[src/rtl/mem_stall_ctrl_pkg.sv]
// Shared definitions for the MEM-stage stall sequencer: hold codes, FSM states
// and default bus widths.
package mem_stall_ctrl_pkg;

   localparam int ADDR_W_DEF = 32;
   localparam int DATA_W_DEF = 64;

   localparam logic [1:0] HOLD_PASS  = 2'b00;
   localparam logic [1:0] HOLD_FLUSH = 2'b01;
   localparam logic [1:0] HOLD_KEEP  = 2'b10;

   typedef enum logic [1:0] {
      S_IDLE = 2'd0,
      S_REQ  = 2'd1,
      S_WAIT = 2'd2,
      S_DONE = 2'd3
   } mem_state_e;

endpackage

[src/rtl/mem_stall_ctrl_if.sv]
// Single-outstanding request/response data bus between the MEM-stage
// sequencer (master) and the memory side (slave).
interface mem_stall_ctrl_if
   import mem_stall_ctrl_pkg::*;
#(
   parameter int ADDR_W = ADDR_W_DEF,
   parameter int DATA_W = DATA_W_DEF
);

   logic              req_valid;
   logic              req_ready;
   logic              req_we;
   logic [ADDR_W-1:0] req_addr;
   logic [DATA_W-1:0] req_wdata;
   logic              rsp_valid;
   logic [DATA_W-1:0] rsp_rdata;
   logic              rsp_err;

   modport master (
      output req_valid, req_we, req_addr, req_wdata,
      input  req_ready, rsp_valid, rsp_rdata, rsp_err
   );

   modport slave (
      input  req_valid, req_we, req_addr, req_wdata,
      output req_ready, rsp_valid, rsp_rdata, rsp_err
   );

endinterface

[src/rtl/mem_stall_cnt.sv]
// Saturating event counter; advances by one on each enabled cycle and
// sticks at all-ones.
module mem_stall_cnt #(
   parameter int W = 32
) (
   input  logic         clk,
   input  logic         rst,
   input  logic         en_i,
   output logic [W-1:0] cnt_o
);

   logic [W-1:0] cnt_d;
   logic [W-1:0] cnt_q;

   always_comb begin
      cnt_d = cnt_q;
      if (en_i && (cnt_q != '1)) begin
         cnt_d = cnt_q + 1'b1;
      end
   end

   always_ff @(posedge clk) begin
      if (rst) begin
         cnt_q <= '0;
      end else begin
         cnt_q <= cnt_d;
      end
   end

   assign cnt_o = cnt_q;

endmodule

[src/rtl/mem_stall_ctrl.sv]
// MEM-stage sequencer: runs one bus transaction per load/store, freezes the
// front of the pipeline while it is in flight and turns EX jumps into flushes.
//
// state  | meaning
// S_IDLE | no transaction; a load/store in EX/MEM is latched and starts one
// S_REQ  | request presented on the bus until accepted
// S_WAIT | waiting for the response, timeout timer running
// S_DONE | result/error pulse, pipeline released
module mem_stall_ctrl
   import mem_stall_ctrl_pkg::*;
#(
   parameter int ADDR_W  = ADDR_W_DEF,
   parameter int DATA_W  = DATA_W_DEF,
   parameter int TIMEOUT = 255
) (
   input  logic              clk,
   input  logic              rst,
   input  logic              read_ram_i,
   input  logic              write_ram_i,
   input  logic [ADDR_W-1:0] mem_addr_i,
   input  logic [DATA_W-1:0] mem_wdata_i,
   input  logic              jump_flag_i,
   output logic              pc_hold_o,
   output logic [1:0]        if_id_hold_o,
   output logic [1:0]        id_ex_hold_o,
   output logic              ex_mem_en_o,
   mem_stall_ctrl_if.master  bus,
   output logic [DATA_W-1:0] rdata_o,
   output logic              rdata_valid_o,
   output logic              err_o,
   output logic [31:0]       stall_cnt_o
);

   localparam logic [7:0] TMR_LOAD = 8'(TIMEOUT);

   mem_state_e        state_d, state_q;
   logic              we_d, we_q;
   logic [ADDR_W-1:0] addr_d, addr_q;
   logic [DATA_W-1:0] wdata_d, wdata_q;
   logic [DATA_W-1:0] rdata_d, rdata_q;
   logic [7:0]        tmr_d, tmr_q;
   logic              rdata_vld_d, rdata_vld_q;
   logic              err_d, err_q;
   logic              stall;

   always_comb begin
      state_d     = state_q;
      we_d        = we_q;
      addr_d      = addr_q;
      wdata_d     = wdata_q;
      rdata_d     = rdata_q;
      tmr_d       = tmr_q;
      rdata_vld_d = 1'b0;
      err_d       = 1'b0;
      case (state_q)
         S_IDLE: begin
            if (read_ram_i || write_ram_i) begin
               we_d    = write_ram_i & ~read_ram_i;
               addr_d  = mem_addr_i;
               wdata_d = mem_wdata_i;
               state_d = S_REQ;
            end
         end
         S_REQ: begin
            if (bus.req_ready) begin
               tmr_d   = TMR_LOAD;
               state_d = S_WAIT;
            end
         end
         S_WAIT: begin
            if (bus.rsp_valid) begin
               if (!we_q) begin
                  rdata_d = bus.rsp_rdata;
               end
               rdata_vld_d = ~we_q & ~bus.rsp_err;
               err_d       = bus.rsp_err;
               state_d     = S_DONE;
            end else if (tmr_q == 8'd0) begin
               err_d   = 1'b1;
               state_d = S_DONE;
            end else begin
               tmr_d = tmr_q - 8'd1;
            end
         end
         S_DONE:  state_d = S_IDLE;
         default: state_d = S_IDLE;
      endcase
   end

   always_ff @(posedge clk) begin
      if (rst) begin
         state_q     <= S_IDLE;
         we_q        <= 1'b0;
         addr_q      <= '0;
         wdata_q     <= '0;
         rdata_q     <= '0;
         tmr_q       <= '0;
         rdata_vld_q <= 1'b0;
         err_q       <= 1'b0;
      end else begin
         state_q     <= state_d;
         we_q        <= we_d;
         addr_q      <= addr_d;
         wdata_q     <= wdata_d;
         rdata_q     <= rdata_d;
         tmr_q       <= tmr_d;
         rdata_vld_q <= rdata_vld_d;
         err_q       <= err_d;
      end
   end

   // Stall outranks flush: a jump held in ID/EX flushes once the stall drops.
   always_comb begin
      stall = ((state_q == S_IDLE) && (read_ram_i || write_ram_i)) ||
              (state_q == S_REQ) || (state_q == S_WAIT);
      pc_hold_o    = stall;
      ex_mem_en_o  = stall;
      if_id_hold_o = HOLD_PASS;
      id_ex_hold_o = HOLD_PASS;
      if (stall) begin
         if_id_hold_o = HOLD_KEEP;
         id_ex_hold_o = HOLD_KEEP;
      end else if (jump_flag_i) begin
         if_id_hold_o = HOLD_FLUSH;
         id_ex_hold_o = HOLD_FLUSH;
      end
   end

   assign bus.req_valid = (state_q == S_REQ);
   assign bus.req_we    = we_q;
   assign bus.req_addr  = addr_q;
   assign bus.req_wdata = wdata_q;
   assign rdata_o       = rdata_q;
   assign rdata_valid_o = rdata_vld_q;
   assign err_o         = err_q;

   mem_stall_cnt #(.W(32)) u_stall_cnt (
      .clk   (clk),
      .rst   (rst),
      .en_i  (stall),
      .cnt_o (stall_cnt_o)
   );

endmodule

[src/flat_wrapper.sv]
// flat-port wrapper written by rule: the top's interface ports become plain ports
module mem_stall_ctrl_flat import mem_stall_ctrl_pkg::*;
#(
   parameter int ADDR_W  = ADDR_W_DEF,
   parameter int DATA_W  = DATA_W_DEF,
   parameter int TIMEOUT = 255
)
  (clk, rst, read_ram_i, write_ram_i, mem_addr_i, mem_wdata_i, jump_flag_i, pc_hold_o, if_id_hold_o, id_ex_hold_o, ex_mem_en_o, rdata_o, rdata_valid_o, err_o, stall_cnt_o, bus_req_valid, bus_req_we, bus_req_addr, bus_req_wdata, bus_req_ready, bus_rsp_valid, bus_rsp_rdata, bus_rsp_err);
  mem_stall_ctrl_if #(.ADDR_W(ADDR_W), .DATA_W(DATA_W)) bus_i ();
  input  logic clk;
  input  logic rst;
  input  logic read_ram_i;
  input  logic write_ram_i;
  input  logic [ADDR_W-1:0] mem_addr_i;
  input  logic [DATA_W-1:0] mem_wdata_i;
  input  logic jump_flag_i;
  output logic pc_hold_o;
  output logic [1:0] if_id_hold_o;
  output logic [1:0] id_ex_hold_o;
  output logic ex_mem_en_o;
  output logic [DATA_W-1:0] rdata_o;
  output logic rdata_valid_o;
  output logic err_o;
  output logic [31:0] stall_cnt_o;
  output wire logic [$bits(bus_i.req_valid)-1:0] bus_req_valid;
  output wire logic [$bits(bus_i.req_we)-1:0] bus_req_we;
  output wire logic [$bits(bus_i.req_addr)-1:0] bus_req_addr;
  output wire logic [$bits(bus_i.req_wdata)-1:0] bus_req_wdata;
  input wire logic [$bits(bus_i.req_ready)-1:0] bus_req_ready;
  input wire logic [$bits(bus_i.rsp_valid)-1:0] bus_rsp_valid;
  input wire logic [$bits(bus_i.rsp_rdata)-1:0] bus_rsp_rdata;
  input wire logic [$bits(bus_i.rsp_err)-1:0] bus_rsp_err;
  assign bus_req_valid = bus_i.req_valid;
  assign bus_req_we = bus_i.req_we;
  assign bus_req_addr = bus_i.req_addr;
  assign bus_req_wdata = bus_i.req_wdata;
  assign bus_i.req_ready = bus_req_ready;
  assign bus_i.rsp_valid = bus_rsp_valid;
  assign bus_i.rsp_rdata = bus_rsp_rdata;
  assign bus_i.rsp_err = bus_rsp_err;
  mem_stall_ctrl #(.ADDR_W(ADDR_W), .DATA_W(DATA_W), .TIMEOUT(TIMEOUT)) u_core (.clk(clk), .rst(rst), .read_ram_i(read_ram_i), .write_ram_i(write_ram_i), .mem_addr_i(mem_addr_i), .mem_wdata_i(mem_wdata_i), .jump_flag_i(jump_flag_i), .pc_hold_o(pc_hold_o), .if_id_hold_o(if_id_hold_o), .id_ex_hold_o(id_ex_hold_o), .ex_mem_en_o(ex_mem_en_o), .bus(bus_i), .rdata_o(rdata_o), .rdata_valid_o(rdata_valid_o), .err_o(err_o), .stall_cnt_o(stall_cnt_o));
endmodule
[config.mk]
export PLATFORM = asap7
export DESIGN_NAME = mem_stall_ctrl_flat
export DESIGN_NICKNAME = d
export VERILOG_FILES = /design/src/rtl/mem_stall_ctrl_pkg.sv /design/src/rtl/mem_stall_ctrl_if.sv /design/src/rtl/mem_stall_cnt.sv /design/src/rtl/mem_stall_ctrl.sv /design/src/flat_wrapper.sv
export SDC_FILE = /design/constraint.sdc
export NUM_CORES = 1
export LEC_CHECK = 0
export BUFFER_PORTS_ARGS = -buffer_cell BUFx4_ASAP7_75t_R
export CAP_MARGIN = 20
export CORE_ASPECT_RATIO = 0.5
export CORE_MARGIN = 1
export CORE_UTILIZATION = 40
export CORNER = BC
export CTS_BUF_LIST = BUFx8_ASAP7_75t_R
export DETAILED_ROUTE_END_ITERATION = 6
export PLACE_DENSITY_LB_ADDON = 0.05
export SLEW_MARGIN = 20
export SYNTH_ARGS = -nofsm -noshare
export SYNTH_HDL_FRONTEND = slang
export SYNTH_SLANG_ARGS = --single-unit
[constraint.sdc]
# times in ps, capacitances in fF
create_clock -name clk -period 631 [get_ports clk]
set_input_delay 94.65 -clock clk [delete_from_list [all_inputs] [get_ports clk]]
set_output_delay 94.65 -clock clk [all_outputs]
set_load 0.5 [all_outputs]
==> results of run 1 <==
[critical path, stage by stage (launching register included)]
cell                  delay [ps]
DFFHQNx1_ASAP7_75t_R          55
AND2x2_ASAP7_75t_R            51
AO21x1_ASAP7_75t_R            49
INVx1_ASAP7_75t_R             29
BUFx4_ASAP7_75t_R             28
[sequential cells by signal, indices dropped and copies added (netlist names)]
| name | count |
|---|---|
| u_core.bus.req_addr | 32 |
| u_core.bus.req_wdata | 64 |
| u_core.bus.req_we | 1 |
| u_core.err_o | 1 |
| u_core.rdata_o | 64 |
| u_core.rdata_valid_o | 1 |
| u_core.state_q | 2 |
| u_core.tmr_q | 8 |
| u_core.u_stall_cnt.cnt_o | 32 |
[cell usage in the layout (no fill, tap or decap), types with 7 or more instances in the layout]
cell type             instances
NAND2x1_ASAP7_75t_R          73
AOI211x1_ASAP7_75t_R         12
OR3x1_ASAP7_75t_R            18
AND3x1_ASAP7_75t_R           10
AND2x2_ASAP7_75t_R           11
AO21x1_ASAP7_75t_R          111
NOR2x1_ASAP7_75t_R           13
NOR3x1_ASAP7_75t_R            8
BUFx4_ASAP7_75t_R           369
AOI21x1_ASAP7_75t_R           7
INVx1_ASAP7_75t_R           222
OR2x2_ASAP7_75t_R            14
OA21x2_ASAP7_75t_R           11
OR4x1_ASAP7_75t_R            20
BUFx8_ASAP7_75t_R            27
DFFHQNx1_ASAP7_75t_R        205
OA211x2_ASAP7_75t_R         168
[power by group]
group,leakage (nW),switching (mW),internal [mW]
clock,4.42,0.179,0.198
sequential,33.3,0.0164,0.546
combinational,70.1,0.102,0.167
[kinds of logic after synthesis]
logic type / Yosys count / synth area share, %
buf+inv: 293 / 11.91
compound gates: 318 / 27.02
xor+xnor: 2 / 0.2492
simple gates: 195 / 14.38
flops: 205 / 46.45
[path summary, 6_finish.rpt]
check | startpoint | end | slack (ps)
min reg2reg | u_core.u_stall_cnt.cnt_o[23] | u_core.u_stall_cnt.cnt_o[23] | 39
min | u_core.u_stall_cnt.cnt_o[23] | u_core.u_stall_cnt.cnt_o[23] | 39
max reg2reg | u_core.state_q[0] | u_core.bus.req_wdata[31] | 339
max | u_core.state_q[0] | pc_hold_o | 258
[metal layers]
layer | track usage (%) | wire, µm
M7 | 0 | 0
M6 | 0 | 0
M5 | 6.827 | 449
M4 | 4.184 | 302
M3 | 18.85 | 1519
M2 | 19.93 | 1200
[final cells by class]
| type | instances | area [µm²] |
|---|---|---|
| inverter | 213 | 9.331 |
| clock buffer | 27 | 4.724 |
| timing repair buffer | 376 | 38.74 |
| clock inverter | 13 | 0.6561 |
| fill | 1724 | 144.2 |
| multi-input combinational | 515 | 53.70 |
| sequential | 205 | 59.78 |
| tap | 116 | 3.383 |
[per-stage QoR]
stage,instance area [µm²],power (mW)
global placement,164.3,0.8455
floorplan,128.7,0.7341
finish,170.3,1.208
CTS,169.7,1.216
detailed placement,164.3,0.8472
global route,170.3,1.244
==> results, run 1 <==
- Synthesis instantiated 32 different standard cells from the library.
- The number of synthesized register bits is 205.
- Counting every net in the synthesized netlist gives 1,181.
- Based on the critical path, the design can be clocked at up to 2682 MHz.
- The worst-case IR drop observed on VDD is 2182 µV.
- Once the clock tree was built, the setup fixing pass inserted 0 buffers.
- The post-placement cell count is 1,423.
- The number of global-route vias before repair is 9,658.
- The worst setup path is captured at an output pin.
- The synthesized netlist occupies a cell area of 128.7 µm².
- The share of the clock period used by the worst path after layout is 59.09%.
- On the final layout, the worst hold slack is 39.07 ps.
- Counting the buffers created by CTS gives 23.
- The number of non-filler instances in the completed layout is 1,465.
- The floorplan die width is 27.37 µm.
- The number of port buffers is 369.
- The clock period minus worst slack is 372.9 ps.
- The final antenna diode count is 0.
- The largest net degree at the start of global routing is 130.
- The TritonCTS clock tree is built.
- The floorplan row count is 46.
- The vias per cell is 7.074.
- The clock sink count is 205.
- The top cell type by area accounts for 46.45% of the synthesized area.
- Across the run, the number of max-cap violations was 0.
- The worst-case reg-to-reg path depth is 4.
- At the end of the flow, the number of nets in the layout was 1,502.
- Summed over all cells, the static leakage comes to 107.8 nW.
- The overall die height is 14.68 µm.
- The HPWL after detailed placement is 2510 µm.
- The share of the core filled with cells in the final layout is 54.14%.
- For this run, design rule violations remaining after detail routing come to 0.
- The remaining antenna violation count after routing is 0.
- The worst slack after detailed placement is 283.1 ps.
- The flow ran to the end, and the final reports show no timing, DRC or antenna violations.
- The number of search-and-repair iterations in the first detailed-routing pass is 4.
- For the pin with the worst max-slew slack, the measured transition is 202.6 ps.
- The portion of the post-synthesis area used by sequential elements is 46.45%.
- Counting instances in the post-synthesis netlist gives the leading cell types as INVx1_ASAP7_75t_R (213), DFFHQNx1_ASAP7_75t_R (205), OA211x2_ASAP7_75t_R (168), AO21x1_ASAP7_75t_R (111), BUFx2_ASAP7_75t_R (76).
- The die covers 401.9 µm².
- The count of endpoints failing hold in the final timing report is 0.
- The total number of vias is 10,360.
- The fraction of final layout cells sized beyond drive strength 1 is 46.63%.
- The most common cell in the synthesized netlist is INVx1_ASAP7_75t_R.
- The power density over the cells is 7095 nW/µm².
- After detailed routing, the average wire length per cell comes to 2.370 µm.
- Global routing used 10.07% of the available tracks across all layers.
- Of all nets on the critical path, the largest fanout is 25.
- The max-slew violation total from the final report was 0.
- The congestion estimate from routability-driven global placement came to 0.5929.
- The maximum root-to-sink buffer count is 3.
- The mean cell area of the mapped netlist is 0.1270 µm².
- The number of synthesis warnings is 1.
- The post-cts repair resize count is 0.
- The setup violation total in the final timing report is 0.
- The tree is rooted in a BUFx8_ASAP7_75t_R.
- CTS built an H-tree with a depth of 1.
- For this design, the CTS-stage hold fixing added 0 buffers.
- During I/O placement, the number of pins put on the boundary was 370.
- Setup repair after global routing left no endpoint under its margin.
- The floorplan step defined a core boundary enclosing 314.5 µm².
- The initial core utilization is 40.92%.
- The setup TNS is 0 ps.
- For the final database, setup skew stands at 3.600 ps.
- The start-to-end type of the worst setup path is reg2out.
- Clock-pin slew was measured on the worst setup and hold paths at 12 ps.
- The later pin in the worst-skew pair is clocked with a latency of 62 ps.
- In this run the worst hold path is classified as reg2reg.
- Headroom to the max-slew limit came out at 36.68%.
- For this run, asynchronously set or reset flops after synthesis account for 0%.
- The most used flip-flop cell after synthesis is DFFHQNx1_ASAP7_75t_R.
- Across all setup checks in the final design, the least slack found is 258.1 ps.
- For this run the aggregate overflow at the end of global routing stands at 0.
- Relative to the synthesized area, the layout overhead comes to 32.33%.
- The kind of start point of the critical path is a flop.
- For this block, the initial DRC count from the detailed router was 266.
- Data on the critical path arrives at its endpoint at 278 ps.
- The synthesized instance count is 1,013.
- Wires add up to 3472 µm.
- By area the synthesized netlist is led by DFFHQNx1_ASAP7_75t_R (46%), OA211x2_ASAP7_75t_R (15%), AO21x1_ASAP7_75t_R (7.5%).
- The first global-routing pass estimated 5194 µm of wire.
- STA puts the critical path data required time at 536 ps.
- The largest area contributor in the netlist is DFFHQNx1_ASAP7_75t_R.
- The worst hold path cell count is 1.
Power figures use the tool's default switching activity.
==> run 2: changes to the inputs <==
- clock period: 631 -> 310 ps (I/O delays scaled with it)
==> results, run 2 (synthesis gave the netlist of run 1 again) <==
- Most used cells in the layout excluding fill and tap cells: BUFx4_ASAP7_75t_R (369), INVx1_ASAP7_75t_R (219), DFFHQNx1_ASAP7_75t_R (205) (was BUFx4_ASAP7_75t_R (369), INVx1_ASAP7_75t_R (222), DFFHQNx1_ASAP7_75t_R (205)).
- The relative area change from synthesis to final layout is 33.51% (was 32.33%).
- The post-layout net count is 1,515 (was 1,502).
- The post-detailed-routing wire length is 3517 µm (was 3472 µm).
- The number of search-and-repair iterations in the first detailed-routing pass is 4 (unchanged).
- The overall die height is 14.68 µm (unchanged).
- The start-to-end type of the worst setup path is reg2out (unchanged).
- The clock-pin slew on the worst setup and hold paths is 12 ps (about the same).
- The arrival time reported for the critical path endpoint is 233 ps (was 278 ps).
- The post-cts repair resize count is 0 (unchanged).
- The critical path required time is 264 ps (was 536 ps).
- The setup violation total in the final timing report is 0 (unchanged).
- The cell at the root of the clock tree is BUFx8_ASAP7_75t_R (unchanged).
- The final antenna diode count is 0 (unchanged).
- The number of levels the H-tree was split into came to 1 (unchanged).
- The worst-case reg-to-reg path depth is 5 (was 4).
- The clock sink count came to 205 (unchanged).
- The total of hold buffers inserted after clock tree synthesis came to 0 (unchanged).
- The TritonCTS clock tree is built (unchanged).
- The proportion of total power due to net switching is 24.41% (was 24.62%).
- The setup TNS is 0 ps (unchanged).
- The initial core utilization came to 40.92% (unchanged).
- The maximum root-to-sink buffer count is 3 (unchanged).
- The clock power share was 32.4% (was 31.2%).
- For the finished layout, the period the worst path requires is 279.7 ps.
- The routability congestion estimate came to 0.5866 (was 0.5929).
- The kind of start point of the critical path was a flop (unchanged).
- The first-pass GRT wire length is 5282 µm (was 5194 µm).
- The floorplan row count is 46 (unchanged).
- The length of routed M3 wiring is 1609 µm (was 1519 µm).
- The post-placement cell count is 1,438 (was 1,423).
- The number of buffers added by the clock tree synthesis step is 23 (unchanged).
- The layout filler cell count is 1,711 (was 1,724).
- The total routed wire length on the M2 layer came to 1235 µm (was 1200 µm).
- The share of the core filled with cells in the final layout is 54.63% (was 54.14%).
- Result of the run: finished, final reports clean (unchanged).
- The max-capacitance violation count came to 0 (unchanged).
- The internal power contribution came to 1.899 mW (was 0.9107 mW).
- The total power draw is 2.512 mW (was 1.208 mW).
- The floorplan die area came to 401.9 µm² (unchanged).
- The overall global routing resource usage came to 10.22% (was 10.07%).
- The worst-skew pair later-pin latency is 62 ps (about the same).
- The worst hold path cell count came to 3 (was 1).
- The fraction of final layout cells sized beyond drive strength 1 is 47.40% (was 46.63%).
- The number of port buffers is 369 (unchanged).
- The class of the tightest hold or removal check is in2reg (was reg2reg).
- The worst reg-to-reg setup slack is 53 ps (was 339 ps).
- The M4 wirelength from detailed routing is 277 µm (was 302 µm).
- The commonest non-fill, non-tap cell in the layout is BUFx4_ASAP7_75t_R (unchanged).
- Setup repair after global routing missed its margin: false (unchanged).
- The headroom to the max-slew limit is 43.61% (was 36.68%).
- The worst voltage drop across the vdd grid was 4007 µV (was 2182 µV).
- The average wire per standard cell is 2.378 µm (was 2.370 µm).
- The placeable core region was 314.5 µm² (unchanged).
- The count of endpoints failing hold in the final timing report is 0 (unchanged).
- The fraction of power consumed by combinational cells came to 22.0% (was 22.3%).
- The share of the clock period used by the worst path after layout is 90.24%.
- The total DRC errors in the routed layout is 0 (unchanged).
- The max-slew violation total from the final report is 0 (unchanged).
- The post-CTS setup buffer count was 0 (unchanged).
- The number of non-filler instances in the completed layout was 1,479 (was 1,465).
- The fmax is 3575 MHz.
- The register share of total power was 45.6% (was 46.5%).
- The power density over the cells is 14,620 nW/µm² (was 7095 nW/µm²).
- The leakage power of the design is 108.9 nW (was 107.8 nW).
- The number of global-route vias before repair is 9,815 (was 9,658).
- The endpoint kind of the worst setup timing path is an output pin (unchanged).
- The number of violations reported at the end of detailed-routing iteration 0 is 298 (was 266).
- The aggregate global routing overflow is 0 (unchanged).
- The total number of vias is 10,440 (was 10,360).
- The floorplan die width came to 27.37 µm (unchanged).
- The worst clock skew on the final layout is 4.429 ps (was 3.600 ps).
- The switching power is 0.6130 mW (was 0.2975 mW).
- The critical-path maximum fanout is 8 (was 25).
- The largest net degree at the start of global routing came to 88 (was 130).
- The measured slew at the worst slew-check pin was 180.5 ps (was 202.6 ps).
- The remaining antenna violation count after routing is 0 (unchanged).
- The post-DP HPWL is 2607 µm (was 2510 µm).
- The I/O pin count was 370 (unchanged).
- The vias per cell is 7.057 (was 7.074).
## run 2: final cells by class
class	instances	area [µm²]	share of cell area (%)
Clock buffer	30	5.249	3.055
Timing Repair Buffer	389	39.82	23.17
Sequential cell	205	59.78	34.79
Tap cell	116	3.383	1.969
Clock inverter	11	0.5686	0.3309
Inverter	213	9.331	5.431
Multi-Input combinational cell	515	53.70	31.25
## run 2: power groups by stage
stage          sequential [mW]  combinational, mW  clock (mW)
6_report                  1.14              0.554       0.814
5_1_grt                   1.15              0.579       0.856
4_1_cts                   1.14              0.556       0.822
3_5_place_dp              1.17              0.553           0
3_3_place_gp              1.17              0.551           0
2_1_floorplan             1.17              0.323           0
## run 2: final timing paths
kind,to,startpoint
worst max-delay path,id_ex_hold_o[0],u_core.state_q[0]
worst min-delay path,u_core.rdata_valid_o,bus_rsp_err
worst max register to register,u_core.bus.req_wdata[28],u_core.state_q[0]
worst min register to register,u_core.u_stall_cnt.cnt_o[31],u_core.u_stall_cnt.cnt_o[31]
## run 2: critical path: stages (launching register included)
cell and delay (ps):
DFFHQNx1_ASAP7_75t_R 55, NOR2x1_ASAP7_75t_R 23, AO21x1_ASAP7_75t_R 31, BUFx3_ASAP7_75t_R 24, AND2x2_ASAP7_75t_R 18, BUFx4_ASAP7_75t_R 18
## run 2: metrics by stage
stage | cell area (µm²) | hold slack (ps) | worst slack (ps)
global route | 171.8 | 1.189 | 18.92
finish | 171.8 | 4.096 | 30.27
floorplan | 128.7 | 36.24 | 81.83
detailed placement | 166.0 | 38.08 | 64.77
global placement | 166.0 | 38.08 | 65.83
CTS | 171.8 | 1.572 | 28.24
## run 2: routing by layer
layer	GRT usage [%]	part of all wire, %	up-vias
M3	20.16	46	681
M7	0	0	-
M4	3.406	7.9	345
M5	5.970	11	0
M6	0	0	0
M1	-	-	4063
M2	20.68	35	5349
==> run 3: changes to the inputs <==
- CTS_BUF_LIST: BUFx8_ASAP7_75t_R -> BUFx2_ASAP7_75t_R BUFx4_ASAP7_75t_R BUFx8_ASAP7_75t_R
==> results, run 3 (synthesis gave the netlist of run 1 again) <==
- The fraction of final layout cells sized beyond drive strength 1 is 47.91% (was 47.40%).
- The largest net degree at the start of global routing is 88 (unchanged).
- The I/O pin count is 370 (unchanged).
- The setup violation total in the final timing report is 0 (unchanged).
- The placeable core region is 314.5 µm² (unchanged).
- The average wire per standard cell is 2.375 µm (was 2.378 µm).
- The share of the core filled with cells in the final layout is 54.69% (was 54.63%).
- Worst-path cell chain: NOR2x1 -> AO21x1 -> BUFx3 -> AND2x2 -> BUFx4 (unchanged).
- The first-pass GRT wire length is 5282 µm (unchanged).
- The commonest non-fill, non-tap cell in the layout is BUFx4_ASAP7_75t_R (unchanged).
- The number of port buffers is 369 (unchanged).
- The number of buffers added by the clock tree synthesis step is 23 (unchanged).
- The total DRC errors in the routed layout came to 0 (unchanged).
- The power density over the cells was 14,730 nW/µm² (was 14,620 nW/µm²).
- The aggregate global routing overflow was 0 (unchanged).
- The critical path's largest stage delay is 55 ps (about the same).
- The critical path required time was 264 ps (about the same).
- The measured slew at the worst slew-check pin is 167.4 ps (was 180.5 ps).
- The start-to-end type of the worst setup path is reg2out (unchanged).
- The total number of vias is 10,420 (was 10,440).
- The relative area change from synthesis to final layout is 33.67% (was 33.51%).
- The worst clock skew on the final layout is 4.406 ps (was 4.429 ps).
- The setup TNS is 0 ps (unchanged).
- The total power draw is 2.533 mW (was 2.512 mW).
- The share of the clock period used by the worst path after layout is 90.24% (about the same).
- The worst-path cell with the longest stage delay is DFFHQNx1_ASAP7_75t_R (unchanged).
- The post-CTS setup buffer count is 0 (unchanged).
- The floorplan row count is 46 (unchanged).
- Most used cells in the layout excluding fill and tap cells: BUFx4_ASAP7_75t_R (369), INVx1_ASAP7_75t_R (212), DFFHQNx1_ASAP7_75t_R (205) (was BUFx4_ASAP7_75t_R (369), INVx1_ASAP7_75t_R (219), DFFHQNx1_ASAP7_75t_R (205)).
- The count of endpoints failing hold in the final timing report is 0 (unchanged).
- The sequential cell area in the final layout was 59.78 µm² (unchanged).
- The worst voltage drop across the vdd grid was 4012 µV (was 4007 µV).
- The area of the multi-input gates is 53.70 µm² (unchanged).
- The post-cts repair resize count was 0 (unchanged).
- Setup repair after global routing missed its margin: false (unchanged).
- The cell at the root of the clock tree is BUFx8_ASAP7_75t_R (unchanged).
- The vias per cell came to 7.045 (was 7.057).
- The overall die height is 14.68 µm (unchanged).
- The worst reg-to-reg setup slack came to 60 ps (was 53 ps).
- The max-capacitance violation count is 0 (unchanged).
- The TritonCTS clock tree is built (unchanged).
- The worst-skew pair later-pin latency is 62 ps (about the same).
- The overall global routing resource usage is 10.22% (about the same).
- The floorplan die area was 401.9 µm² (unchanged).
- The post-layout net count is 1,515 (unchanged).
- The headroom to the max-slew limit came to 47.68% (was 43.61%).
- The kind of start point of the critical path is a flop (unchanged).
- The maximum root-to-sink buffer count was 3 (unchanged).
- The number of violations reported at the end of detailed-routing iteration 0 is 291 (was 298).
- The final antenna diode count came to 0 (unchanged).
- The post-DP HPWL is 2607 µm (unchanged).
- The endpoint kind of the worst setup timing path is an output pin (unchanged).
- The critical-path maximum fanout is 8 (unchanged).
- The total of hold buffers inserted after clock tree synthesis is 0 (unchanged).
- The routability congestion estimate is 0.5866 (unchanged).
- The number of levels the H-tree was split into is 1 (unchanged).
- The class of the tightest hold or removal check is in2reg (unchanged).
- The remaining antenna violation count after routing is 0 (unchanged).
- The max-slew violation total from the final report came to 0 (unchanged).
- The clock sink count is 205 (unchanged).
- The floorplan die width was 27.37 µm (unchanged).
- The number of global-route vias before repair is 9,815 (unchanged).
- The post-detailed-routing wire length came to 3513 µm (was 3517 µm).
- The clock-pin slew on the worst setup and hold paths is 12 ps (about the same).
- The leakage power of the design is 109.0 nW (was 108.9 nW).
- The number of search-and-repair iterations in the first detailed-routing pass was 4 (unchanged).
- The fmax is 3575 MHz (about the same).
- The initial core utilization came to 40.92% (unchanged).
- The layout filler cell count was 1,709 (was 1,711).
- Result of the run: finished, final reports clean (unchanged).
- The clock period minus worst slack was 279.7 ps (about the same).
- The arrival time reported for the critical path endpoint is 233 ps (about the same).
## run 3: cell types whose count changed in the layout (fill, tap and decap cells not counted)
cell	change
BUFx2_ASAP7_75t_R	+7
INVx1_ASAP7_75t_R	-7
## run 3: area by class of cell
cell class                 instances  share of cell area [%]
timing repair buffer             389                   23.15
clock inverter                     4                  0.1526
inverter                         213                   5.424
tap                              116                   1.966
clock buffer                      37                   3.348
sequential                       205                   34.75
multi-input combinational        515                   31.21
## run 3: per-stage QoR
step	hold WS, ps	instance area (µm²)	std cells	worst slack, ps
final	4.096	172.0	1479	30.27
after floorplan	36.24	128.7	1013	81.83
after detailed placement	38.08	166.0	1438	64.77
after CTS	1.572	172.0	1479	28.24
after global placement	38.08	166.0	1438	65.83
after global routing	1.189	172.0	1479	18.92
## run 3: report_power, final
part / internal (mW) / switching [mW]
registers: 1.11 / 0.0331
logic: 0.343 / 0.211
clock network: 0.468 / 0.367
## run 3: path summary, 6_finish.rpt
check	from	end	cells after the start
max	u_core.state_q[0]	id_ex_hold_o[0]	5
min	bus_rsp_err	u_core.rdata_valid_o	3
max reg2reg	u_core.state_q[0]	u_core.bus.req_wdata[49]	5
min reg2reg	u_core.u_stall_cnt.cnt_o[31]	u_core.u_stall_cnt.cnt_o[31]	1
## run 3: metal layers
layer	part of all wire [%]	wire length [µm]	vias to the layer above	track usage, %
M6	0	0	0	0
M7	0	0	-	0
M2	35	1236	5332	20.68
M1	-	-	4063	-
M5	11	394	0	5.970
M4	7.9	277	345	3.406
M3	46	1605	679	20.16
## run 3: worst max-delay path: cells and delay by family, from the launching register on
kind            cells  cell delay (ps)
compound gates      1               31
buf+inv             2               42
flops               1               55
simple gates        2               41
